The PDK used here is ASAP7 with modified .lib files: the timing, capacitance and power values were changed, while the .lef, .gds and wire RC files are unchanged. All results below are for the modified .lib, and differ from what the original PDK gives.

File: config.mk
export PLATFORM = asap7
export DESIGN_NAME = fifo_wr_arbiter
export DESIGN_NICKNAME = d
export VERILOG_FILES = /design/src/rtl/fifo_pkg.sv /design/src/rtl/rr_arbiter.sv /design/src/rtl/fifo_wr_arbiter.sv
export SDC_FILE = /design/constraint.sdc
export NUM_CORES = 1
export LEC_CHECK = 0
export ABC_CLOCK_PERIOD_IN_PS = 345
export BC_NLDM_LIB_FILES = /design/modified/asap7sc7p5t_AO_RVT_FF_nldm_211120.lib /design/modified/asap7sc7p5t_INVBUF_RVT_FF_nldm_220122.lib /design/modified/asap7sc7p5t_OA_RVT_FF_nldm_211120.lib /design/modified/asap7sc7p5t_SIMPLE_RVT_FF_nldm_211120.lib /design/modified/asap7sc7p5t_SEQ_RVT_FF_nldm_220123.lib
export BUFFER_PORTS_ARGS = -buffer_cell BUFx2_ASAP7_75t_R
export CORE_ASPECT_RATIO = 0.8
export CORE_MARGIN = 1
export CORE_UTILIZATION = 35
export CORNER = BC
export DETAILED_ROUTE_END_ITERATION = 16
export GPL_ROUTABILITY_DRIVEN = 0
export HOLD_SLACK_MARGIN = 3.0
export PLACE_DENSITY_LB_ADDON = 0.08
export SYNTH_ARGS = -nofsm -noshare
export SYNTH_HDL_FRONTEND = slang
export SYNTH_HIERARCHICAL = 1
export SYNTH_MINIMUM_KEEP_SIZE = 0
export SYNTH_SLANG_ARGS = --single-unit
export TNS_END_PERCENT = 100
File: constraint.sdc
# times in ps, capacitances in fF
create_clock -name clk -period 345 [get_ports clk]
set_input_delay 51.75 -clock clk [delete_from_list [all_inputs] [get_ports clk]]
set_output_delay 51.75 -clock clk [all_outputs]
set_load 0.5 [all_outputs]
File: src/rtl/fifo_pkg.sv
// Shared FIFO types, plus the round-robin pick helper used by the write arbiter.
package fifo_pkg;

  typedef logic [7:0] data_t;
  typedef enum logic {NO_PUSH = 1'b0, PUSH = 1'b1} push_e_t;
  typedef enum logic {NO_POP = 1'b0, POP = 1'b1} pop_e_t;

  localparam int ARB_MAX_REQ = 8;
  localparam int ARB_PTR_W   = $clog2(ARB_MAX_REQ);

  // One-hot grant to the first set req bit after ptr, wrapping at nreq.
  function automatic logic [ARB_MAX_REQ-1:0] rr_pick(
    input logic [ARB_MAX_REQ-1:0] req,
    input logic [ARB_PTR_W-1:0]   ptr,
    input int                     nreq
  );
    logic [ARB_MAX_REQ-1:0] gnt;
    logic [ARB_PTR_W-1:0]   sel;
    logic                   found;
    gnt   = '0;
    found = 1'b0;
    for (int k = 1; k <= ARB_MAX_REQ; k++) begin
      sel = ARB_PTR_W'((int'(ptr) + k) % nreq);
      if (k <= nreq && !found && req[sel]) begin
        gnt[sel] = 1'b1;
        found    = 1'b1;
      end
    end
    return gnt;
  endfunction

endpackage

File: src/rtl/rr_arbiter.sv
// Round-robin pick with last-winner pointer; grant is combinational, zero when en is low.
module rr_arbiter
  import fifo_pkg::*;
#(
  parameter int NREQ = 4
) (
  input  logic            clk,
  input  logic            rst_n,
  input  logic [NREQ-1:0] req,
  input  logic            en,
  output logic [NREQ-1:0] gnt
);

  localparam int PW = (NREQ > 1) ? $clog2(NREQ) : 1;

  logic [PW-1:0]          ptr;
  logic [PW-1:0]          ptr_nxt;
  logic [ARB_MAX_REQ-1:0] req_ext;
  logic [ARB_MAX_REQ-1:0] pick;
  logic [ARB_PTR_W-1:0]   ptr_ext;
  logic                   unused_pick;

  always_comb begin
    req_ext           = '0;
    req_ext[NREQ-1:0] = req;
    ptr_ext           = '0;
    ptr_ext[PW-1:0]   = ptr;
  end

  assign pick        = en ? rr_pick(req_ext, ptr_ext, NREQ) : '0;
  assign gnt         = pick[NREQ-1:0];
  // Bits above NREQ are always zero; folded here so they are not left dangling.
  assign unused_pick = ^pick;

  always_comb begin
    ptr_nxt = ptr;
    for (int i = 0; i < NREQ; i++) begin
      if (gnt[i]) ptr_nxt = PW'(i);
    end
  end

  always_ff @(posedge clk or negedge rst_n) begin
    if (!rst_n) ptr <= PW'(NREQ - 1);
    else        ptr <= ptr_nxt;
  end

endmodule

File: src/rtl/fifo_wr_arbiter.sv
// Credit-tracked round-robin writer onto one FIFO push port: gnt same cycle, push one cycle later;
// no grant while credits are zero. Optional per-requester grant counters under FIFO_ARB_STATS_EN.
module fifo_wr_arbiter
  import fifo_pkg::*;
#(
  parameter  int NREQ  = 4,
  parameter  int DEPTH = 8,
  localparam int CW    = $clog2(DEPTH + 1)
) (
  input  logic                  clk,
  input  logic                  rst_n,
  input  logic [NREQ-1:0]       req,
  input  data_t [NREQ-1:0]      req_data,
  output logic [NREQ-1:0]       gnt,
  output push_e_t               push,
  output data_t                 data_in,
  input  logic                  full,
  input  pop_e_t                pop,
  input  logic                  empty,
  output logic [CW-1:0]         credits,
`ifdef FIFO_ARB_STATS_EN
  output logic [NREQ-1:0][15:0] grant_cnt,
`endif
  output logic                  ovf_err
);

  logic          any_gnt;
  logic          pop_acc;
  data_t         gnt_data;
  logic [CW-1:0] credits_nxt;

  rr_arbiter #(.NREQ(NREQ)) u_rr (
    .clk   (clk),
    .rst_n (rst_n),
    .req   (req),
    .en    (credits != '0),
    .gnt   (gnt)
  );

  assign any_gnt = |gnt;
  assign pop_acc = (pop == POP) && !empty;

  always_comb begin
    gnt_data = '0;
    for (int i = 0; i < NREQ; i++) begin
      if (gnt[i]) gnt_data = gnt_data | req_data[i];
    end
  end

  // A pop arriving at DEPTH can only be spurious; ignore it rather than wrap.
  always_comb begin
    credits_nxt = credits;
    if (any_gnt && !pop_acc)
      credits_nxt = credits - CW'(1);
    else if (!any_gnt && pop_acc && credits != CW'(DEPTH))
      credits_nxt = credits + CW'(1);
  end

  always_ff @(posedge clk or negedge rst_n) begin
    if (!rst_n) begin
      push    <= NO_PUSH;
      data_in <= '0;
      credits <= CW'(DEPTH);
      ovf_err <= 1'b0;
    end else begin
      push    <= any_gnt ? PUSH : NO_PUSH;
      credits <= credits_nxt;
      if (any_gnt) data_in <= gnt_data;
      if (push == PUSH && full) ovf_err <= 1'b1;
    end
  end

`ifdef FIFO_ARB_STATS_EN
  always_ff @(posedge clk or negedge rst_n) begin
    if (!rst_n) begin
      grant_cnt <= '0;
    end else begin
      for (int i = 0; i < NREQ; i++) begin
        if (gnt[i]) grant_cnt[i] <= grant_cnt[i] + 16'd1;
      end
    end
  end
`endif

endmodule

File: asap7_excerpts/config.mk
# Some lines of asap7/config.mk
# The design's config.mk overrides what is set with ?=.
export DONT_USE_CELLS          = *x1p*_ASAP7* *xp*_ASAP7*
export DONT_USE_CELLS          += SDF* ICG*
export MIN_ROUTING_LAYER       ?= M2
export MIN_CLK_ROUTING_LAYER   ?= M4
export MAX_ROUTING_LAYER       ?= M7
File: asap7_excerpts/tech.lef
# Some lines of asap7/lef/asap7_tech_1x_201209.lef
LAYER M1
  TYPE ROUTING ;
  DIRECTION VERTICAL ;
  PITCH 0.036 ;
  WIDTH 0.018 ;
END M1
LAYER M2
  TYPE ROUTING ;
  DIRECTION HORIZONTAL ;
  WIDTH 0.018 ;
  PITCH 0.045 0.036 ;
END M2
LAYER M3
  TYPE ROUTING ;
  DIRECTION VERTICAL ;
  PITCH 0.036 ;
  WIDTH 0.018 ;
END M3
LAYER M4
  TYPE ROUTING ;
  DIRECTION HORIZONTAL ;
  PITCH 0.048 ;
  WIDTH 0.024 ;
END M4
LAYER M5
  TYPE ROUTING ;
  DIRECTION VERTICAL ;
  PITCH 0.048 ;
  WIDTH 0.024 ;
END M5
LAYER M6
  TYPE ROUTING ;
  DIRECTION HORIZONTAL ;
  PITCH 0.064 ;
  WIDTH 0.032 ;
END M6
LAYER M7
  TYPE ROUTING ;
  DIRECTION VERTICAL ;
  PITCH 0.064 ;
  WIDTH 0.032 ;
  TYPE ROUTING ;
  DIRECTION VERTICAL ;
END M7
# Some lines of asap7/lef/asap7sc7p5t_28_R_1x_220121a.lef
SITE asap7sc7p5t
  CLASS CORE ;
  SIZE 0.054 BY 0.270 ;
END asap7sc7p5t
File: asap7_excerpts/setRC.tcl
# Some lines of asap7/setRC.tcl
# Resistance in kohm and capacitance in fF, per um of wire. Final timing uses extracted values instead.
set_layer_rc -layer M2 -resistance 4.62311E-02 -capacitance 1.84542E-01
set_layer_rc -layer M3 -resistance 3.63251E-02 -capacitance 1.53955E-01
set_layer_rc -layer M4 -resistance 2.03083E-02 -capacitance 1.89434E-01
set_layer_rc -layer M5 -resistance 1.93005E-02 -capacitance 1.71593E-01
set_layer_rc -layer M6 -resistance 1.18619E-02 -capacitance 1.76146E-01
set_layer_rc -layer M7 -resistance 1.25311E-02 -capacitance 1.47030E-01
set_wire_rc -signal -resistance 3.23151E-02 -capacitance 1.73323E-01
set_wire_rc -clock -resistance 5.13971E-02 -capacitance 1.44549E-01
File: asap7_excerpts/modified/cells.lib
/* Modified .lib (not the original ASAP7 values) */
/* Excerpt of the modified library that the flow read. It holds, for a selection of cell families,
   the type with the most total area after synthesis of run 1. Some cells of the worst setup path
   after synthesis of run 1 are included. Delay tables are given for some arcs of that path, cut to
   the rows and columns near its slews and loads. Where several tables fit an arc's edges, the
   slowest sets its delay; tables that set no delay on this path are left out. The other tables are
   samples, cut to their first index points. All files have the units and conditions of the first.
   Other cells, attributes and tables are omitted. */
/* /design/modified/asap7sc7p5t_AO_RVT_FF_nldm_211120.lib (modified) */
library (asap7sc7p5t_AO_RVT_FF_nldm_211120) {
  delay_model : table_lookup;
  capacitive_load_unit (1,ff);
  leakage_power_unit : "1pW";
  time_unit : "1ps";
  voltage_unit : "1V";
  nom_voltage : 0.77;
  lu_table_template (delay_template_7x7_x1) {
    variable_1 : input_net_transition;
    variable_2 : total_output_net_capacitance;
  }
  power_lut_template (power_template_7x7_x1) {
    variable_1 : input_transition_time;
    variable_2 : total_output_net_capacitance;
  }
  cell (AO21x1_ASAP7_75t_R) {
    area : 0.08748;
    pin (Y) {
      direction : output;
      function : "(A1 * A2) + (B)";
      max_capacitance : 46.08;
      timing () {
        related_pin : "B";
        timing_sense : positive_unate;
        timing_type : combinational;
        when : "(!A1 * A2)";
        cell_rise (delay_template_7x7_x1) {
          index_1 ("20, 40");
          index_2 ("0.72, 1.44");
          values ( \
            "12.9766, 14.9763", \
            "15.6193, 17.6277" \
          );
        }
      }
    }
    pin (A1) {
      direction : input;
      capacitance : 0.81221;
      rise_capacitance : 0.81221;
      fall_capacitance : 0.801192;
    }
    pin (A2) {
      direction : input;
      capacitance : 0.830767;
      rise_capacitance : 0.830767;
      fall_capacitance : 0.830541;
    }
    pin (B) {
      direction : input;
      capacitance : 0.831147;
      rise_capacitance : 0.821132;
      fall_capacitance : 0.831147;
    }
  }
  cell (AO22x1_ASAP7_75t_R) {
    area : 0.13122;
    leakage_power () {
      value : 126.505;
    }
    pin (Y) {
      direction : output;
      function : "(A1 * A2) + (B1 * B2)";
      max_capacitance : 46.08;
      internal_power () {
        related_pin : "B2";
        when : "(!A1 * !A2 * B1)";
        rise_power (power_template_7x7_x1) {
          index_1 ("5, 10, 20");
          index_2 ("0.72, 1.44");
          values ( \
            "0.144008, 0.149896", \
            "0.139121, 0.144667", \
            "0.134793, 0.138501" \
          );
        }
      }
    }
    pin (A1) {
      direction : input;
      capacitance : 0.543809;
      rise_capacitance : 0.543809;
      fall_capacitance : 0.543502;
    }
    pin (A2) {
      direction : input;
      capacitance : 0.590932;
      rise_capacitance : 0.583677;
      fall_capacitance : 0.590932;
    }
    pin (B1) {
      direction : input;
      capacitance : 0.575727;
      rise_capacitance : 0.575727;
      fall_capacitance : 0.568925;
    }
    pin (B2) {
      direction : input;
      capacitance : 0.610629;
      rise_capacitance : 0.610629;
      fall_capacitance : 0.609873;
    }
  }
}
/* /design/modified/asap7sc7p5t_INVBUF_RVT_FF_nldm_220122.lib (modified) */
library (asap7sc7p5t_INVBUF_RVT_FF_nldm_211120) {
  lu_table_template (delay_template_7x7_x1) {
    variable_1 : input_net_transition;
    variable_2 : total_output_net_capacitance;
  }
  cell (BUFx2_ASAP7_75t_R) {
    area : 0.0729;
    pin (Y) {
      direction : output;
      function : "A";
      max_capacitance : 92.16;
      timing () {
        related_pin : "A";
        timing_sense : positive_unate;
        timing_type : combinational;
        cell_fall (delay_template_7x7_x1) {
          index_1 ("10, 20, 40");
          index_2 ("5.76, 11.52");
          values ( \
            "16.825, 22.377", \
            "19.3346, 24.8528", \
            "23.3451, 28.9358" \
          );
        }
      }
    }
    pin (A) {
      direction : input;
      capacitance : 0.634746;
      rise_capacitance : 0.634746;
      fall_capacitance : 0.634377;
    }
  }
  cell (BUFx6f_ASAP7_75t_R) {
    area : 0.1458;
    leakage_power () {
      value : 352.256;
    }
    pin (Y) {
      direction : output;
      function : "A";
      max_capacitance : 184.32;
    }
    pin (A) {
      direction : input;
      capacitance : 1.46648;
      rise_capacitance : 1.46648;
      fall_capacitance : 1.46258;
    }
  }
  cell (INVx1_ASAP7_75t_R) {
    area : 0.04374;
    leakage_power () {
      value : 63.2754;
    }
    pin (Y) {
      direction : output;
      function : "!A";
      max_capacitance : 46.08;
      timing () {
        related_pin : "A";
        timing_sense : negative_unate;
        timing_type : combinational;
        cell_fall (delay_template_7x7_x1) {
          index_1 ("20, 40, 80");
          index_2 ("1.44, 2.88");
          values ( \
            "8.73777, 12.3487", \
            "11.1944, 16.0771", \
            "14.2115, 20.6581" \
          );
        }
      }
    }
    pin (A) {
      direction : input;
      capacitance : 0.69739;
      rise_capacitance : 0.697352;
      fall_capacitance : 0.69739;
    }
  }
}
/* /design/modified/asap7sc7p5t_OA_RVT_FF_nldm_211120.lib (modified) */
library (asap7sc7p5t_OA_RVT_FF_nldm_211120) {
  lu_table_template (delay_template_7x7_x1) {
    variable_1 : input_net_transition;
    variable_2 : total_output_net_capacitance;
  }
  power_lut_template (power_template_7x7_x1) {
    variable_1 : input_transition_time;
    variable_2 : total_output_net_capacitance;
  }
  cell (OA21x2_ASAP7_75t_R) {
    area : 0.10206;
    leakage_power () {
      value : 114.841;
    }
    pin (Y) {
      direction : output;
      function : "(A1 * B) + (A2 * B)";
      max_capacitance : 92.16;
      internal_power () {
        related_pin : "B";
        when : "(!A1 * A2)";
        rise_power (power_template_7x7_x1) {
          index_1 ("5, 10");
          index_2 ("1.44, 2.88");
          values ( \
            "0.201201, 0.210512", \
            "0.195734, 0.204427" \
          );
        }
      }
    }
    pin (A1) {
      direction : input;
      capacitance : 0.655458;
      rise_capacitance : 0.646727;
      fall_capacitance : 0.655458;
    }
    pin (A2) {
      direction : input;
      capacitance : 0.687399;
      rise_capacitance : 0.687399;
      fall_capacitance : 0.687326;
    }
    pin (B) {
      direction : input;
      capacitance : 0.6745;
      rise_capacitance : 0.6745;
      fall_capacitance : 0.667007;
    }
  }
  cell (OAI21x1_ASAP7_75t_R) {
    area : 0.11664;
    pin (Y) {
      direction : output;
      function : "(!A1 * !A2) + (!B)";
      max_capacitance : 46.08;
      timing () {
        related_pin : "B";
        timing_sense : negative_unate;
        timing_type : combinational;
        when : "(!A1 * A2)";
        cell_rise (delay_template_7x7_x1) {
          index_1 ("5, 10");
          index_2 ("2.88, 5.76");
          values ( \
            "8.33033, 12.5793", \
            "10.1662, 14.4544" \
          );
        }
      }
    }
    pin (A1) {
      direction : input;
      capacitance : 1.31356;
      rise_capacitance : 1.31356;
      fall_capacitance : 1.29842;
    }
    pin (A2) {
      direction : input;
      capacitance : 1.14366;
      rise_capacitance : 1.14227;
      fall_capacitance : 1.14366;
    }
    pin (B) {
      direction : input;
      capacitance : 1.46162;
      rise_capacitance : 1.46097;
      fall_capacitance : 1.46162;
    }
  }
}
/* /design/modified/asap7sc7p5t_SIMPLE_RVT_FF_nldm_211120.lib (modified) */
library (asap7sc7p5t_SIMPLE_RVT_FF_nldm_250407) {
  lu_table_template (delay_template_7x7) {
    variable_1 : input_net_transition;
    variable_2 : total_output_net_capacitance;
  }
  cell (AND2x2_ASAP7_75t_R) {
    area : 0.08748;
    cell_leakage_power : 161.759;
    leakage_power () {
      value : 161.759;
    }
    pin (Y) {
      direction : output;
      function : "(A * B)";
      max_capacitance : 92.16;
      timing () {
        related_pin : "A";
        timing_sense : positive_unate;
        timing_type : combinational;
        cell_fall (delay_template_7x7) {
          index_1 ("5, 10, 20");
          index_2 ("5.76, 11.52");
          values ( \
            "25.474, 33.9892", \
            "27.5548, 36.0797", \
            "31.6187, 40.1604" \
          );
        }
      }
    }
    pin (A) {
      direction : input;
      capacitance : 0.667322;
      rise_capacitance : 0.667322;
      fall_capacitance : 0.653998;
    }
    pin (B) {
      direction : input;
      capacitance : 0.680873;
      rise_capacitance : 0.679844;
      fall_capacitance : 0.680873;
    }
  }
  cell (FAx1_ASAP7_75t_R) {
    area : 0.20412;
    cell_leakage_power : 215.236;
    leakage_power () {
      value : 215.236;
    }
    pin (CON) {
      direction : output;
      function : "(!A * !B) + (!A * !CI) + (!B * !CI)";
      max_capacitance : 46.08;
      timing () {
        related_pin : "CI";
        timing_sense : negative_unate;
        timing_type : combinational;
        when : "(!A * B)";
        cell_rise (delay_template_7x7) {
          index_1 ("10, 20");
          index_2 ("1.44, 2.88, 5.76");
          values ( \
            "16.9268, 23.7898, 37.2743", \
            "19.6845, 26.5547, 40.0884" \
          );
        }
      }
    }
    pin (SN) {
      direction : output;
      function : "(A * B * !CI) + (A * !B * CI) + (!A * B * CI) + (!A * !B * !CI)";
      max_capacitance : 46.08;
    }
    pin (A) {
      direction : input;
      capacitance : 2.53367;
      rise_capacitance : 2.53367;
      fall_capacitance : 2.53134;
    }
    pin (B) {
      direction : input;
      capacitance : 2.78006;
      rise_capacitance : 2.776;
      fall_capacitance : 2.78006;
    }
    pin (CI) {
      direction : input;
      capacitance : 2.0476;
      rise_capacitance : 2.04481;
      fall_capacitance : 2.0476;
    }
  }
  cell (NAND2x1_ASAP7_75t_R) {
    area : 0.08748;
    cell_leakage_power : 124.869;
    leakage_power () {
      value : 124.869;
    }
    pin (Y) {
      direction : output;
      function : "(!A) + (!B)";
      max_capacitance : 46.08;
      timing () {
        related_pin : "B";
        timing_sense : negative_unate;
        timing_type : combinational;
        cell_fall (delay_template_7x7) {
          index_1 ("10, 20, 40");
          index_2 ("0.72, 1.44");
          values ( \
            "6.15245, 7.96638", \
            "7.45121, 9.85908", \
            "8.92371, 12.1551" \
          );
        }
      }
    }
    pin (A) {
      direction : input;
      capacitance : 1.18688;
      rise_capacitance : 1.18688;
      fall_capacitance : 1.14984;
    }
    pin (B) {
      direction : input;
      capacitance : 1.1886;
      rise_capacitance : 1.18683;
      fall_capacitance : 1.1886;
    }
  }
  cell (NOR3x2_ASAP7_75t_R) {
    area : 0.2916;
    cell_leakage_power : 139.642;
    leakage_power () {
      value : 139.642;
    }
    pin (Y) {
      direction : output;
      function : "(!A * !B * !C)";
      max_capacitance : 92.16;
      timing () {
        related_pin : "C";
        timing_sense : negative_unate;
        timing_type : combinational;
        cell_rise (delay_template_7x7) {
          index_1 ("5, 10");
          index_2 ("5.76, 11.52");
          values ( \
            "11.9137, 18.0575", \
            "12.8564, 19.0073" \
          );
        }
      }
    }
    pin (A) {
      direction : input;
      capacitance : 3.0745;
      rise_capacitance : 3.0745;
      fall_capacitance : 3.06335;
    }
    pin (B) {
      direction : input;
      capacitance : 3.00557;
      rise_capacitance : 2.90047;
      fall_capacitance : 3.00557;
    }
    pin (C) {
      direction : input;
      capacitance : 2.78979;
      rise_capacitance : 2.67642;
      fall_capacitance : 2.78979;
    }
  }
  cell (OR2x6_ASAP7_75t_R) {
    area : 0.17496;
    pin (Y) {
      direction : output;
      function : "(A) + (B)";
      max_capacitance : 184.32;
      timing () {
        related_pin : "A";
        timing_sense : positive_unate;
        timing_type : combinational;
        cell_fall (delay_template_7x7) {
          index_1 ("20, 40");
          index_2 ("2.88, 5.76");
          values ( \
            "22.4923, 24.4754", \
            "27.7157, 29.7536" \
          );
        }
      }
    }
    pin (A) {
      direction : input;
      capacitance : 1.26877;
      rise_capacitance : 1.26877;
      fall_capacitance : 1.26774;
    }
    pin (B) {
      direction : input;
      capacitance : 1.26336;
      rise_capacitance : 1.23504;
      fall_capacitance : 1.26336;
    }
  }
  cell (OR3x1_ASAP7_75t_R) {
    area : 0.08748;
    cell_leakage_power : 128.14;
    leakage_power () {
      value : 128.14;
    }
    pin (Y) {
      direction : output;
      function : "(A) + (B) + (C)";
      max_capacitance : 46.08;
    }
    pin (A) {
      direction : input;
      capacitance : 0.745212;
      rise_capacitance : 0.745212;
      fall_capacitance : 0.743812;
    }
    pin (B) {
      direction : input;
      capacitance : 0.699033;
      rise_capacitance : 0.685664;
      fall_capacitance : 0.699033;
    }
    pin (C) {
      direction : input;
      capacitance : 0.736746;
      rise_capacitance : 0.721806;
      fall_capacitance : 0.736746;
    }
  }
  cell (TIEHIx1_ASAP7_75t_R) {
    area : 0.04374;
    cell_leakage_power : 1.37511;
    leakage_power () {
      value : 1.37511;
    }
    pin (H) {
      direction : output;
      function : "1";
    }
  }
  cell (XNOR2x1_ASAP7_75t_R) {
    area : 0.17496;
    cell_leakage_power : 143.042;
    leakage_power () {
      value : 143.042;
    }
    pin (Y) {
      direction : output;
      function : "(A * B) + (!A * !B)";
      max_capacitance : 46.08;
      timing () {
        related_pin : "B";
        timing_sense : positive_unate;
        timing_type : combinational;
        when : "A";
        cell_rise (delay_template_7x7) {
          index_1 ("5, 10, 20, 40");
          index_2 ("0.72, 1.44");
          values ( \
            "18.4756, 20.341", \
            "19.6693, 21.5289", \
            "21.8907, 23.7701", \
            "25.1804, 27.0957" \
          );
        }
      }
    }
    pin (A) {
      direction : input;
      capacitance : 1.95022;
      rise_capacitance : 1.89843;
      fall_capacitance : 1.95022;
    }
    pin (B) {
      direction : input;
      capacitance : 1.97112;
      rise_capacitance : 1.95454;
      fall_capacitance : 1.97112;
    }
  }
}
/* /design/modified/asap7sc7p5t_SEQ_RVT_FF_nldm_220123.lib (modified) */
library (asap7sc7p5t_SEQ_RVT_FF_nldm_220123) {
  lu_table_template (delay_template_7x7) {
    variable_1 : input_net_transition;
    variable_2 : total_output_net_capacitance;
  }
  power_lut_template (passive_power_template_7x1) {
    variable_1 : input_transition_time;
  }
  cell (DFFASRHQNx1_ASAP7_75t_R) {
    area : 0.37908;
    leakage_power () {
      value : 259.313;
    }
    pin (QN) {
      direction : output;
      function : "IQN";
      max_capacitance : 46.08;
      timing () {
        related_pin : "CLK";
        timing_sense : non_unate;
        timing_type : rising_edge;
        cell_rise (delay_template_7x7) {
          index_1 ("5, 10");
          index_2 ("1.44, 2.88, 5.76");
          values ( \
            "47.7614, 54.6404, 66.0604", \
            "49.5612, 56.4434, 67.8611" \
          );
        }
      }
    }
    pin (CLK) {
      direction : input;
      capacitance : 0.714476;
      rise_capacitance : 0.714476;
      fall_capacitance : 0.7142;
      internal_power () {
        when : "(!D * !RESETN * !SETN * !QN)";
        rise_power (passive_power_template_7x1) {
          index_1 ("5, 10, 20");
          values ( \
            "0.337845, 0.332957, 0.328222" \
          );
        }
      }
    }
    pin (D) {
      direction : input;
      capacitance : 0.885269;
      rise_capacitance : 0.885269;
      fall_capacitance : 0.881126;
    }
    pin (RESETN) {
      direction : input;
      capacitance : 1.14013;
      rise_capacitance : 1.14013;
      fall_capacitance : 1.13643;
    }
    pin (SETN) {
      direction : input;
      capacitance : 1.65353;
      rise_capacitance : 1.6502;
      fall_capacitance : 1.65353;
    }
    ff (IQN,IQNN) {
      clear : "!SETN";
      clocked_on : "CLK";
      next_state : "!D";
      preset : "!RESETN";
    }
  }
}
The following results are with the modified .lib, not the original.
Word-level counts from Yosys, hierarchy flattened
Index checks and enable logic that the tools add are counted.
{"block": "classes", "n_addsub": 6, "n_lt_le_gt_ge": 8, "eq_ne": 1, "mux": 35, "bitwise": 10, "n_reduce_logical": 26}
{"cell": "8-bit two-way mux", "count": 4}
{"cell": "4-bit two-way mux", "count": 7}
{"cell": "8-bit bitwise OR", "count": 3}
{"cell": "3-bit by 4-bit < comparator with 1-bit output (second input constant)", "count": 4}
{"cell": "1-bit binary-select mux with 3-bit select", "count": 4}
{"cell": "1-bit demux with 3-bit select", "count": 4}
{"cell": "3-bit by 1-bit >= comparator with 1-bit output (second input constant)", "count": 4}
{"cell": "1-bit logical AND", "count": 12}
{"cell": "1-bit two-way mux", "count": 12}
{"cell": "4-bit bitwise OR", "count": 3}
{"cell": "2-bit two-way mux", "count": 4}
{"cell": "4-bit nonzero test", "count": 2}
{"cell": "2-bit OR reduction", "count": 4}
{"cell": "1-bit logical NOT", "count": 6}
{"cell": "2-bit by 1-bit adder with 2-bit output (second input constant)", "count": 2}
{"cell": "2-bit adder (second input constant)", "count": 2}
{"cell": "4-bit by 1-bit adder with 4-bit output (second input constant)", "count": 1}
{"cell": "1-bit AND (first input constant)", "count": 4}
{"cell": "4-bit inequality test (second input constant)", "count": 1}
{"cell": "4-bit OR reduction", "count": 1}
{"cell": "4-bit by 1-bit subtractor with 4-bit output (second input constant)", "count": 1}
{"cell": "2-bit nonzero test", "count": 1}
{"block": "totals", "ff_bits": 16, "in_bits": 41, "out_inout_bits": 18, "word_cells": 91}

Longest topological paths before layout
Gate-level depths: netlist of run 1.
{"block": "depth", "word_depth": 23, "mapped_depth": 15, "mapped_depth_nobuf": 13}

Cells and area by module
Netlist of run 1, hierarchy kept.
{"mod": "fifo_wr_arbiter", "n_inst": 1, "cells_per_inst": 89, "area_each_um2": 12.816, "seq_area_each_um2": 5.307}
{"mod": "rr_arbiter", "n_inst": 1, "cells_per_inst": 35, "area_each_um2": 4.199, "seq_area_each_um2": 0.758}

Least setup slack after synthesis of run 1
No wires, ideal clock.
{"block": "synth_path", "path_type": "register to register", "startpoint": "register credits[0]", "endpoint": "register credits[2]", "setup_time_ps": 18.5, "t_arrival_ps": 306.6, "required_time_ps": 326.5, "path_slack_ps": 20.0, "path_stages_with_launch": 15, "n_path_buf": 2, "synth_period_minus_slack_ps": 325.0, "path_cell_list": "DFFASRHQNx1 AND3x1 NAND2x1 BUFx2 AND2x2 OR2x6 NOR3x2 INVx4 BUFx12f OAI21x1 INVx1 FAx1 AO21x1 OA22x2 XNOR2x1"}
{"block": "synth_via", "elab_chain_len": 7, "elab_cells_between_ends": 13, "cone_classes": "add/sub: 2; eq/ne: 1; mux: 3; reduce/logical: 7"}
{"item": "start: declaration", "line": "fifo_wr_arbiter.sv:20", "source": "output logic [CW-1:0] credits,"}
{"item": "start signal: assignment", "line": "fifo_wr_arbiter.sv:63", "source": "credits <= CW'(DEPTH);"}
{"item": "start signal: assignment", "line": "fifo_wr_arbiter.sv:67", "source": "credits <= credits_nxt;"}
{"item": "4-bit nonzero test (*)", "line": "fifo_wr_arbiter.sv:36", "source": ".en (credits != '0),"}
{"item": "4-bit two-way mux (*)", "line": "rr_arbiter.sv:30", "source": "assign pick = en ? rr_pick(req_ext, ptr_ext, NREQ) : '0;"}
{"item": "net gnt[2]", "line": "fifo_wr_arbiter.sv:14", "source": "output logic [NREQ-1:0] gnt,"}
{"item": "4-bit OR reduction (*)", "line": "fifo_wr_arbiter.sv:40", "source": "assign any_gnt = |gnt;"}
{"item": "net any_gnt", "line": "fifo_wr_arbiter.sv:27", "source": "logic any_gnt;"}
{"item": "1-bit logical NOT", "line": "fifo_wr_arbiter.sv:55", "source": "else if (!any_gnt && pop_acc && credits != CW'(DEPTH))"}
{"item": "1-bit logical AND (2 in series)", "line": "fifo_wr_arbiter.sv:55"}
{"item": "2-bit nonzero test (no source line)"}
Mark *: on every way through the listed nets, which the timed path passes. The rest lies on a longest branch. The select of a mux whose other input is x is not followed.
A chain may end at the register's enable or synchronous reset.

Worst setup path after layout of run 1
{"block": "layout_path", "startpoint": "register credits[1]", "endpoint": "register credits[2]"}
{"block": "layout_via", "elab_chain_len": 7, "elab_cells_between_ends": 13, "cone_classes": "add/sub: 2; eq/ne: 1; mux: 3; reduce/logical: 7"}
{"item": "4-bit nonzero test", "line": "fifo_wr_arbiter.sv:36"}
{"item": "4-bit two-way mux", "line": "rr_arbiter.sv:30"}
{"item": "4-bit OR reduction", "line": "fifo_wr_arbiter.sv:40"}
{"item": "1-bit logical NOT", "line": "fifo_wr_arbiter.sv:55"}
{"item": "1-bit logical AND (2 in series)", "line": "fifo_wr_arbiter.sv:55"}
{"item": "2-bit nonzero test (no source line)"}
Several ways; a longest one is shown, not always the timed one. The select of a mux whose other input is x is not followed.

Use of the excerpt's cells after synthesis of run 1
{"cell_type": "DFFASRHQNx1", "count": 16, "total_area_um2": 6.065}
{"cell_type": "AO22x1", "count": 16, "total_area_um2": 2.100}
{"cell_type": "OA21x2", "count": 13, "total_area_um2": 1.327}
{"cell_type": "INVx1", "count": 20, "total_area_um2": 0.875}
{"cell_type": "OR3x1", "count": 9, "total_area_um2": 0.787}
{"cell_type": "OAI21x1", "count": 5, "total_area_um2": 0.583}
{"cell_type": "AND2x2", "count": 6, "total_area_um2": 0.525}
{"cell_type": "AO21x1", "count": 6, "total_area_um2": 0.525}
{"cell_type": "XNOR2x1", "count": 3, "total_area_um2": 0.525}
{"cell_type": "BUFx6f", "count": 3, "total_area_um2": 0.437}
{"cell_type": "NOR3x2", "count": 1, "total_area_um2": 0.292}
{"cell_type": "BUFx2", "count": 3, "total_area_um2": 0.219}
{"cell_type": "FAx1", "count": 1, "total_area_um2": 0.204}
{"cell_type": "OR2x6", "count": 1, "total_area_um2": 0.175}
{"cell_type": "NAND2x1", "count": 1, "total_area_um2": 0.087}
{"cell_type": "TIEHIx1", "count": 2, "total_area_um2": 0.087}
{"cell_type": "types not in the excerpt (13)", "count": 18, "total_area_um2": 2.202}
{"cell_type": "all cells", "count": 124, "total_area_um2": 17.015}

Slew, load and delay along the worst setup path after synthesis of run 1
No wires, ideal clock.
{"block": "synth_path_start", "path_type": "register to register", "launch_clk_at_ps": 0.0}
{"cell_type": "DFFASRHQNx1", "pins": "CLK to QN", "edges": "rise to rise", "input_slew_ps": 0.0, "load_cap_fF": 4.11, "arc_delay_ps": 57.7, "t_out_ps": 57.7}
{"cell_type": "AND3x1", "pins": "A to Y", "edges": "rise to rise", "input_slew_ps": 40.6, "load_cap_fF": 3.39, "arc_delay_ps": 39.0, "t_out_ps": 96.8}
{"cell_type": "NAND2x1", "pins": "B to Y", "edges": "rise to fall", "input_slew_ps": 30.5, "load_cap_fF": 0.63, "arc_delay_ps": 7.9, "t_out_ps": 104.6}
{"cell_type": "BUFx2", "pins": "A to Y", "edges": "fall to fall", "input_slew_ps": 10.5, "load_cap_fF": 6.87, "arc_delay_ps": 18.0, "t_out_ps": 122.7}
{"cell_type": "AND2x2", "pins": "A to Y", "edges": "fall to fall", "input_slew_ps": 16.0, "load_cap_fF": 6.31, "arc_delay_ps": 30.8, "t_out_ps": 153.5}
{"cell_type": "OR2x6", "pins": "A to Y", "edges": "fall to fall", "input_slew_ps": 23.1, "load_cap_fF": 2.79, "arc_delay_ps": 23.2, "t_out_ps": 176.7}
{"cell_type": "NOR3x2", "pins": "C to Y", "edges": "fall to rise", "input_slew_ps": 8.1, "load_cap_fF": 8.61, "arc_delay_ps": 15.5, "t_out_ps": 192.2}
{"cell_type": "INVx4", "pins": "A to Y", "edges": "rise to fall", "input_slew_ps": 26.6, "load_cap_fF": 3.59, "arc_delay_ps": 7.3, "t_out_ps": 199.5}
{"cell_type": "BUFx12f", "pins": "A to Y", "edges": "fall to fall", "input_slew_ps": 8.9, "load_cap_fF": 7.84, "arc_delay_ps": 11.3, "t_out_ps": 210.8}
{"cell_type": "OAI21x1", "pins": "B to Y", "edges": "fall to rise", "input_slew_ps": 6.0, "load_cap_fF": 4.21, "arc_delay_ps": 10.7, "t_out_ps": 221.5}
{"cell_type": "INVx1", "pins": "A to Y", "edges": "rise to fall", "input_slew_ps": 32.9, "load_cap_fF": 2.05, "arc_delay_ps": 12.2, "t_out_ps": 233.7}
{"cell_type": "FAx1", "pins": "CI to CON", "edges": "fall to rise", "input_slew_ps": 15.0, "load_cap_fF": 1.52, "arc_delay_ps": 18.7, "t_out_ps": 252.4}
{"cell_type": "AO21x1", "pins": "B to Y", "edges": "rise to rise", "input_slew_ps": 30.6, "load_cap_fF": 0.66, "arc_delay_ps": 14.2, "t_out_ps": 266.6}
{"cell_type": "OA22x2", "pins": "B2 to Y", "edges": "rise to rise", "input_slew_ps": 7.4, "load_cap_fF": 1.95, "arc_delay_ps": 19.5, "t_out_ps": 286.1}
{"cell_type": "XNOR2x1", "pins": "B to Y", "edges": "rise to rise", "input_slew_ps": 11.6, "load_cap_fF": 0.89, "arc_delay_ps": 20.5, "t_out_ps": 306.6}
{"block": "synth_path_end", "t_arrival_ps": 306.6, "required_time_ps": 326.5, "path_slack_ps": 20.0}

The following results are with the modified .lib, not the original.
==> impl_results.md, run 1 <==
- Floorplan core area: 45.9 um2
- Min Tclk post-route: 329 ps
- Max Root-Sink Buffers: 2
- # Max-Cap Violations: 0
- Final wirelength: 378 um
- CTS clock-pin slew for the worst setup and hold paths: 22 ps
- Syn Area/Cell: 0.137 um2
- Hold-fix buffers, CTS: 0
- Number of instances in the placed design: 237
- Compound-gate portion of the synthesized area: 33.5%
- Die area: 80.7 um2
- Layout Utilization: 50.0%
- CTS H-tree lvls: 1
- GRT M4 Usage: 4.27%
- RSZ-0062 raised after global routing: no
- M2 WL: 148 um
- Sequential cell area: 6.07 um2
- Final Power: 0.613 mW
- Largest family of logic cells by synthesized area: compound AO/OA/AOI/OAI gates
- WL/cell: 1.57 um
- Setup total negative slack: 0 ps
- Total CTS buffers: 3
- Crit path DAT: 343 ps
- Final Skew: 2.63 ps
- Worst setup SP type: flip-flop
- Starting density of the core: 37.1%
- Crit Path Max Fanout: 11
- Tcrit/Tclk final: 95.3%
- Cells after synthesis: 124
- Most frequent cells in the layout: BUFx2, INVx1, AO22x1, DFFASRHQNx1, TIEHIx1
- Post-synthesis cell area: 17.0 um2
- Ports: 59
- Vias: 1,334
- First-pass GRT wire length: 623 um
- Pwr dens: 26,700 nW/um2
- Total GRT Usage: 6.02%
- Footprint of the multi-input gates: 8.81 um2
- Worst skew pair latency: 28 ps
- Status: finished, final reports clean
- Adder-cell share of the synthesized area: 1.20%
- Simple-Gate Fraction of Synth Area: 14.0%
- # DRC: 0
- First-pass DRT Iterations: 2
- Die height: 8.24 um
- Fill count: 266
- Share of layout cells above drive strength 1: 49.7%
- Place WS: 17.2 ps
- Placed instance area: 22.6 um2
- First DRT Iteration DRCs: 14
- Worst min path class: primary input to asynchronous set/reset pin
- DR WL M4: 58 um
- M3 WL: 148 um
- Post-CTS Setup Bufs: 0
- PortBufs: 58
- Endpoints failing setup: 0
- Post-synthesis xor/xnor area fraction: 3.08%
- Synth Register Bits: 16
- Setup CP Type: flip-flop to flip-flop
- Clock Tree Root: BUFx2
- Non-filler cells, final: 241
- Most common cell after layout, fill and taps aside: BUFx2
- Worst slew margin: 81.3%
- Worst IR Drop VDD: 5.55 mV
- Final hold violation count: 0
- CTS Sinks: 16
- Site row count: 22
- CTS tree: built
- Lkg Pwr: 16.5 nW
- Worst Tran Pin Value: 59.8 ps
- Drt via density: 5.54
- Grt M3 use: 9.70%
- Pin count of the biggest net entering global routing: 17
- Max Clk Rate: 3.04 GHz
- CP endpoint kind: flip-flop
- Nets: 240
- Post-CTS sizing: 0
- Gr ovfl total: 0
- CP Data Required Time: 359 ps
- Distinct cells, synth: 29
- Busiest grt layer: M2
- Routing usage on M2: 13.2%
- Post-layout instance area: 22.9 um2
- Antenna-violating nets left: 0
- Syn-to-layout area delta: 34.8%
- Dpl hpwl: 321 um
- Sequential share of the synthesized area: 35.6%
- Worst Slack Setup Final: 16.4 ps
- Vias in the first global route: 1,351
- Pins Over Slew Limit: 0
- Die Wd: 9.80 um
- Final hold slack: 20.8 ps
- Yosys warnings: 33
- Number of diodes: 0
-- cell type report --
class	instances	area share (%)
Clock buffer	4	1.59
Tap cell	44	5.59
Multi-Input combinational cell	76	38.4
Tie cell	16	3.05
Sequential cell	16	26.4
Inverter	23	4.96
Timing Repair Buffer	62	20.0
-- power by group --
part | leakage, nW | switching (mW) | internal [mW] | total [mW]
clock | 0.352 | 0.0293 | 0.0285 | 0.0578
sequential | 2.60 | 0.0147 | 0.128 | 0.143
combinational | 13.6 | 0.200 | 0.212 | 0.412
-- worst max-delay path: stages (launching register included) --
cell	delay, ps
DFFASRHQNx1	58
AND3x1	37
NAND2x1	19
AND2x2	37
OR2x6	25
NOR3x2	16
INVx4	13
OAI21x1	16
INVx1	13
FAx1	20
AO21x1	16
OA22x2	20
XNOR2x1	21
-- final timing paths --
| path | from | end | slack, ps | cells after the start |
|---|---|---|---|---|
| max in group asynchronous | rst_n | u_rr/ptr[1] | 289 | 1 |
| min in group clk | full | ovf_err | 29 | 2 |
| max reg2reg | credits[1] | credits[2] | 16 | 12 |
| min reg2reg | ovf_err | ovf_err | 50 | 2 |
| min | rst_n | credits[0] | 21 | 1 |
| max | credits[1] | credits[2] | 16 | 12 |
-- per-layer routing --
layer / share of wire, % / up-vias
M5: 5.6 / 0
M1: - / 545
M4: 15 / 21
M3: 39 / 92
M6: 0 / 0
M2: 39 / 676
M7: 0 / -
-- synthesized netlist by cell type --
| cell type | count | area share (%) |
|---|---|---|
| AO21x1 | 6 | 3.1 |
| INVx6 | 1 | 0.69 |
| OA22x2 | 2 | 1.7 |
| OR3x1 | 9 | 4.6 |
| AND2x2 | 6 | 3.1 |
| OR3x2 | 1 | 0.60 |
| OAI21x1 | 5 | 3.4 |
| DFFASRHQNx1 | 16 | 36 |
| INVx1 | 20 | 5.1 |
| XNOR2x1 | 3 | 3.1 |
| BUFx12f | 1 | 1.5 |
| TIEHIx1 | 2 | 0.51 |
| OR2x6 | 1 | 1.0 |
| NAND2x1 | 1 | 0.51 |
| AO21x2 | 2 | 1.2 |
| BUFx2 | 3 | 1.3 |
| AO22x1 | 16 | 12 |
| AOI21x1 | 3 | 2.1 |
| OA211x2 | 1 | 0.69 |
| BUFx6f | 3 | 2.6 |
| NOR2x2 | 1 | 0.86 |
| OR2x2 | 1 | 0.51 |
| INVx2 | 1 | 0.34 |
| INVx4 | 1 | 0.51 |
| AOI221x1 | 1 | 1.2 |
| FAx1 | 1 | 1.2 |
| NOR3x2 | 1 | 1.7 |
| AND3x1 | 2 | 1.0 |
| OA21x2 | 13 | 7.8 |
-- sequential cells by signal, summed over array words and instances (netlist names) --
| register | count |
|---|---|
| u_rr/ptr | 2 |
| push | 1 |
| credits | 4 |
| ovf_err | 1 |
| data_in | 8 |
-- cell families (layout without fill, tap and decap cells) --
group	count (synthesis)	count (layout)
AO/OA/AOI/OAI	49	49
XOR/XNOR	3	3
other	2	16
AND/OR/NAND/NOR	23	23
adder cells (fa/ha/maj)	1	1
buffers and inverters	30	89
flip-flops	16	16
(Power assumes the default switching activity.)
==> run 2, diff against run 1 <==
- MAX_ROUTING_LAYER: not set -> M5
- PLACE_DENSITY: not set -> 0.64
- PLACE_DENSITY_LB_ADDON: 0.08 -> not set
The following results are with the modified .lib, not the original.
==> run 2 against run 1 <==
Hold slack got worse by 0.71 ps. Cell count fell by 0.83%. Via count rose by 5.8%. Fmax fell by 1.0%. Flip-flop and latch count did not move. Clock-buffer cell count did not move. Highest routed layer unchanged.
==> impl_results.md, run 2 (synthesis results as in run 1) <==
- Status: finished, final reports clean
- First-pass GRT wire length: 628 um
- Footprint of the multi-input gates: 8.98 um2
- Share of layout cells above drive strength 1: 49.7%
- Flop-to-flop setup slack: 13 ps
- Number of diodes: 0
- Final hold violation count: 0
- Min Tclk post-route: 332 ps
- Worst skew pair latency: 28 ps
- Worst slew margin: 79.9%
- CTS tree: built
- Ports: 59
- Most common cell after layout, fill and taps aside: BUFx2
- # DRC: 0
- Max Root-Sink Buffers: 2
- First-pass DRT Iterations: 2
- CP Data Required Time: 357 ps
- CTS H-tree lvls: 1
- Slowest-stage cell, CP: DFFASRHQNx1
- Reg with most FFs: data_in
- Syn-to-layout area delta: 34.8%
- Starting density of the core: 37.1%
- First DRT Iteration DRCs: 4
- Sw Ratio: 40.3%
- Endpoints failing setup: 0
- Max incr delay on CP: 77 ps
- Crit Path Max Fanout: 11
- Total CTS buffers: 3
- Die height: 8.24 um
- WL/cell: 1.63 um
- Regs by FF count: data_in x8, credits x4, u_rr/ptr x2
- Max FFs per register: 8
- Site row count: 22
- RSZ-0062 raised after global routing: no
- Fill count: 254
- Hold-fix buffers, CTS: 0
- Post-CTS Setup Bufs: 0
- Die area: 80.7 um2
- Dpl hpwl: 332 um
- Pin count of the biggest net entering global routing: 17
- Worst setup SP type: flip-flop
- Pins Over Slew Limit: 0
- PortBufs: 58
- Seq pwr share: 24.4%
- CTS Sinks: 16
- Most frequent cells in the layout: BUFx2, INVx1, AO22x1, DFFASRHQNx1, TIEHIx1
- Final Skew: 2.65 ps
- Die Wd: 9.80 um
- Floorplan core area: 45.9 um2
- CTS clock-pin slew for the worst setup and hold paths: 22 ps
- Tcrit/Tclk final: 96.2%
- Vias in the first global route: 1,388
- Worst IR Drop VDD: 5.94 mV
- Sw power: 0.247 mW
- Reg2Reg Depth: 13
- CP endpoint kind: flip-flop
- Antenna-violating nets left: 0
- Place WS: 5.80 ps
- Total GRT Usage: 7.84%
- Clock Tree Root: BUFx2
- CP dominant cell by count: OAI21x1
- Vias: 1,412
- Post-CTS sizing: 0
- Pwr dens: 26,700 nW/um2
- Sequential cell area: 6.07 um2
- Worst Tran Pin Value: 64.2 ps
- Crit path DAT: 344 ps
- Drt via density: 5.91
- # Max-Cap Violations: 0
- Lkg Pwr: 16.7 nW
- Setup total negative slack: 0 ps
- Setup CP Type: flip-flop to flip-flop
- Clock share of power: 9.5%
- Comb pwr share: 66.1%
- Crit path cell chain: INVx2 -> OAI21x1 -> OA211x2 -> AND2x4 -> OR2x6 -> NOR3x2 -> INVx4 -> OAI21x1 -> INVx1 -> FAx1 -> AO21x1 -> OA22x2 -> XNOR2x1
- Gr ovfl total: 0
- Worst Slack Setup Final: 13.0 ps
- P_int: 0.366 mW
- Max Clk Rate: 3.01 GHz
- Worst min path class: primary input to asynchronous set/reset pin
- Nets: 238
- Final wirelength: 390 um
run 2: changes by cell type in the layout (fill, tap and decap cells not counted):
cell / delta
AND2x4: +2
AND2x2: -2
NAND2x1: -1
BUFx3: -2
NAND2x2: +1
run 2: layout make-up:
cell class	instances	area share, %
clock buffer	4	1.59
inverter	23	4.96
timing repair buffer	60	19.2
multi-input combinational	76	39.2
sequential	16	26.4
tie	16	3.05
tap	44	5.59
run 2: power by group through the flow:
stage | Clock (mW) | Combinational (mW) | Sequential [mW]
2_1_floorplan | 0 | 0.351 | 0.148
3_5_place_dp | 0 | 0.404 | 0.151
4_1_cts | 0.0587 | 0.405 | 0.149
5_1_grt | 0.0603 | 0.425 | 0.151
6_report | 0.0579 | 0.405 | 0.150
3_3_place_gp | 0 | 0.401 | 0.150
run 2: routing by layer:
layer	vias to the layer above	wire length (um)	track usage [%]
M2	738	143	12.1
M3	88	179	11.9
M7	-	0	-
M5	0	38	2.41
M4	44	29	3.03
M1	542	-	-
M6	0	0	-
run 2: worst paths after layout:
path,start,endpoint
setup / recovery,u_rr/ptr[0],credits[2]
hold / removal,rst_n,credits[0]
setup reg to reg,u_rr/ptr[0],credits[2]
hold reg to reg,ovf_err,ovf_err
max in group asynchronous,rst_n,u_rr/ptr[1]
min in group clk,full,ovf_err
run 2: critical path: cells and delay by family (launching register included):
family / cells / cell delay (ps)
and+or+nand+nor: 3 / 62
buffers and inverters: 3 / 40
adders and majority gates: 1 / 20
DFF: 1 / 77
xor gates and xnor gates: 1 / 21
AOI/OAI and AO/OA: 5 / 92
run 2: per-stage QoR:
| step | instance area (um2) | cells | total power [mW] | util, % | hold slack [ps] |
|---|---|---|---|---|---|
| 5_1_grt | 22.9 | 239 | 0.636 | 50.0 | 19.8 |
| 3_3_place_gp | 22.4 | 235 | 0.551 | 48.8 | 50.3 |
| 2_1_floorplan | 17.6 | 138 | 0.499 | - | 21.3 |
| 3_5_place_dp | 22.4 | 235 | 0.555 | 48.8 | 50.8 |
| 4_1_cts | 22.8 | 239 | 0.612 | 49.6 | 21.0 |
| 6_report | 22.9 | 239 | 0.613 | 50.0 | 20.1 |
==> run 3, diff against run 2 <==
- ABC_AREA: not set -> 1
- PLACE_DENSITY: 0.64 -> 0.61
The following results are with the modified .lib, not the original.
==> run 3 against run 2 <==
Via count is 25% higher. Critical path depth is 7 higher. Global-route usage is 0.19 points lower. Clock skew is 0.20 ps higher. Synthesized cell count is 62% higher. Area after synthesis is 46% higher. Cell area is 35% higher. First-iteration DRC count grew to 7.8 times the previous value. Core utilization is 4.9 points lower. Hold slack better by 1.6 ps. Cell count is 38% higher. Critical endpoint unchanged. Highest routed layer unchanged.
==> impl_results.md, run 3 <==
- Share of layout cells above drive strength 1: 43.8%
- Number of diodes: 0
- Synth Register Bits: 16
- Dominant synthesized flop cell: DFFASRHQNx1
- Worst Tran Pin Value: 62.9 ps
- Pin count of the biggest net entering global routing: 17
- Top cell type's share of synthesized area: 24.4%
- Post-CTS sizing: 0
- Min Tclk post-route: 326 ps
- Distinct cells, synth: 24
- Fill count: 394
- Total GRT Usage: 7.66%
- Post-synthesis xor/xnor area fraction: 0.703%
- Antenna-violating nets left: 0
- Most frequent cells in the layout: BUFx2, NOR2x1, AND2x2
- Final wirelength: 484 um
- Dpl hpwl: 422 um
- Ports: 59
- WL/cell: 1.47 um
- Max Root-Sink Buffers: 2
- Sequential share of the synthesized area: 24.4%
- CP endpoint kind: flip-flop
- Worst setup SP type: flip-flop
- Max FFs per register: 8
- Commonest cells in the netlist: NOR2x1, AND2x2, INVx1
- Syn-to-layout area delta: 24.3%
- Status: finished, final reports clean
- Final hold violation count: 0
- CTS tree: built
- Total CTS buffers: 3
- Die area: 109 um2
- Worst skew pair latency: 28 ps
- PortBufs: 58
- Count leader, synth: NOR2x1
- Site row count: 27
- CTS Sinks: 16
- Nets: 319
- Hold-fix buffers, CTS: 0
- Yosys warnings: 33
- # DRC: 0
- Clock Tree Root: BUFx2
- Layout Utilization: 45.1%
- CTS clock-pin slew for the worst setup and hold paths: 21 ps
- CP Data Required Time: 359 ps
- Synth top area cells: DFFASRHQNx1, NOR2x1, NOR3x1
- Regs by FF count: data_in x8, credits x4, u_rr/ptr x2
- Synth area leader: DFFASRHQNx1
- CTS H-tree lvls: 1
- First-pass GRT wire length: 840 um
- Vias: 1,772
- First-pass DRT Iterations: 2
- Crit path DAT: 340 ps
- Final Skew: 2.85 ps
- Tcrit/Tclk final: 94.5%
- Compound-gate portion of the synthesized area: 9.14%
- Setup CP Type: flip-flop to flip-flop
- Floorplan core area: 68.5 um2
- Reg with most FFs: data_in
- Largest family of logic cells by synthesized area: simple AND/OR/NAND/NOR gates
- Worst min path class: primary input to asynchronous set/reset pin
- Crit Path Max Fanout: 8
- Pins Over Slew Limit: 0
- RSZ-0062 raised after global routing: no
- Most common cell after layout, fill and taps aside: BUFx2
- Post-CTS Setup Bufs: 0
- Adder-cell share of the synthesized area: 0.821%
- Setup total negative slack: 0 ps
- Max Clk Rate: 3.07 GHz
- Worst slew margin: 80.3%
- # Max-Cap Violations: 0
- Starting density of the core: 36.3%
- Syn Area/Cell: 0.124 um2
- Async SR Flop Fraction: 100%
- Cells after synthesis: 201
- Gr ovfl total: 0
- Post-synthesis cell area: 24.9 um2
- Drt via density: 5.37
- Simple-Gate Fraction of Synth Area: 53.3%
- Die Wd: 11.4 um
- Endpoints failing setup: 0
- Die height: 9.54 um
- Vias in the first global route: 1,869
- First DRT Iteration DRCs: 31
run 3: layout make-up:
cell class | instances | area (um2) | share of cell area [%]
multi-input combinational | 146 | 15.9 | 51.4
sequential | 16 | 6.07 | 19.6
timing repair buffer | 64 | 4.75 | 15.4
tap | 54 | 1.57 | 5.09
inverter | 30 | 1.56 | 5.04
tie | 16 | 0.700 | 2.26
clock buffer | 4 | 0.365 | 1.18
run 3: path summary, 6_finish.rpt:
check,start,to,slack [ps],depth (start not counted)
worst max-delay path,u_rr/ptr[0],credits[2],19,20
worst min-delay path,rst_n,data_in[2],22,1
max in group asynchronous,rst_n,credits[3],286,1
worst min register to register,ovf_err,ovf_err,51,2
min in group clk,full,ovf_err,29,2
worst max register to register,u_rr/ptr[0],credits[2],19,20
run 3: cell families after synthesis:
group,after synthesis
AND/OR/NAND/NOR,122
buffers and inverters,37
AO/OA/AOI/OAI,22
flip-flops,16
other,2
XOR/XNOR,1
adder cells (fa/ha/maj),1
run 3: through the flow:
step	hold WS (ps)	cell area (um2)	setup slack, ps	instances
final	21.7	30.9	19.1	330
after global routing	20.2	30.9	3.17	330
after CTS	21.4	30.9	18.2	330
after detailed placement	50.9	30.6	22.0	326
after global placement	50.0	30.6	25.5	326
after floorplan	21.3	25.5	20.2	215
run 3: worst max-delay path, stage by stage, from the launching register on:
cell and delay, ps:
DFFASRHQNx1 49, BUFx3 23, NAND2x2 21, NAND2x2 10
NOR2x1 10, NOR2x2 9, NAND2x2 23, NOR3x1 13
NOR3x1 14, NOR2x1 13, NOR2x2 12, INVx2 7
NOR2x2 9, NOR2x2 11, FAx1 22, INVx1 12
AOI21x1 13, NOR2x2 11, INVx2 5, OAI21x1 11
NAND2x2 9
run 3: metal layers:
layer  up-vias  GRT usage, %  routed length, um
M4          45          1.23                 26
M6           0             -                  0
M3          81          11.5                223
M1         750             -                  -
M7           -             -                  0
M5           0          3.35                 43
M2         896          12.8                190
Power of run 3 is left out: the tool's default activity adds up to more than one toggle a clock period on the data nets, which glitch-free logic cannot reach.
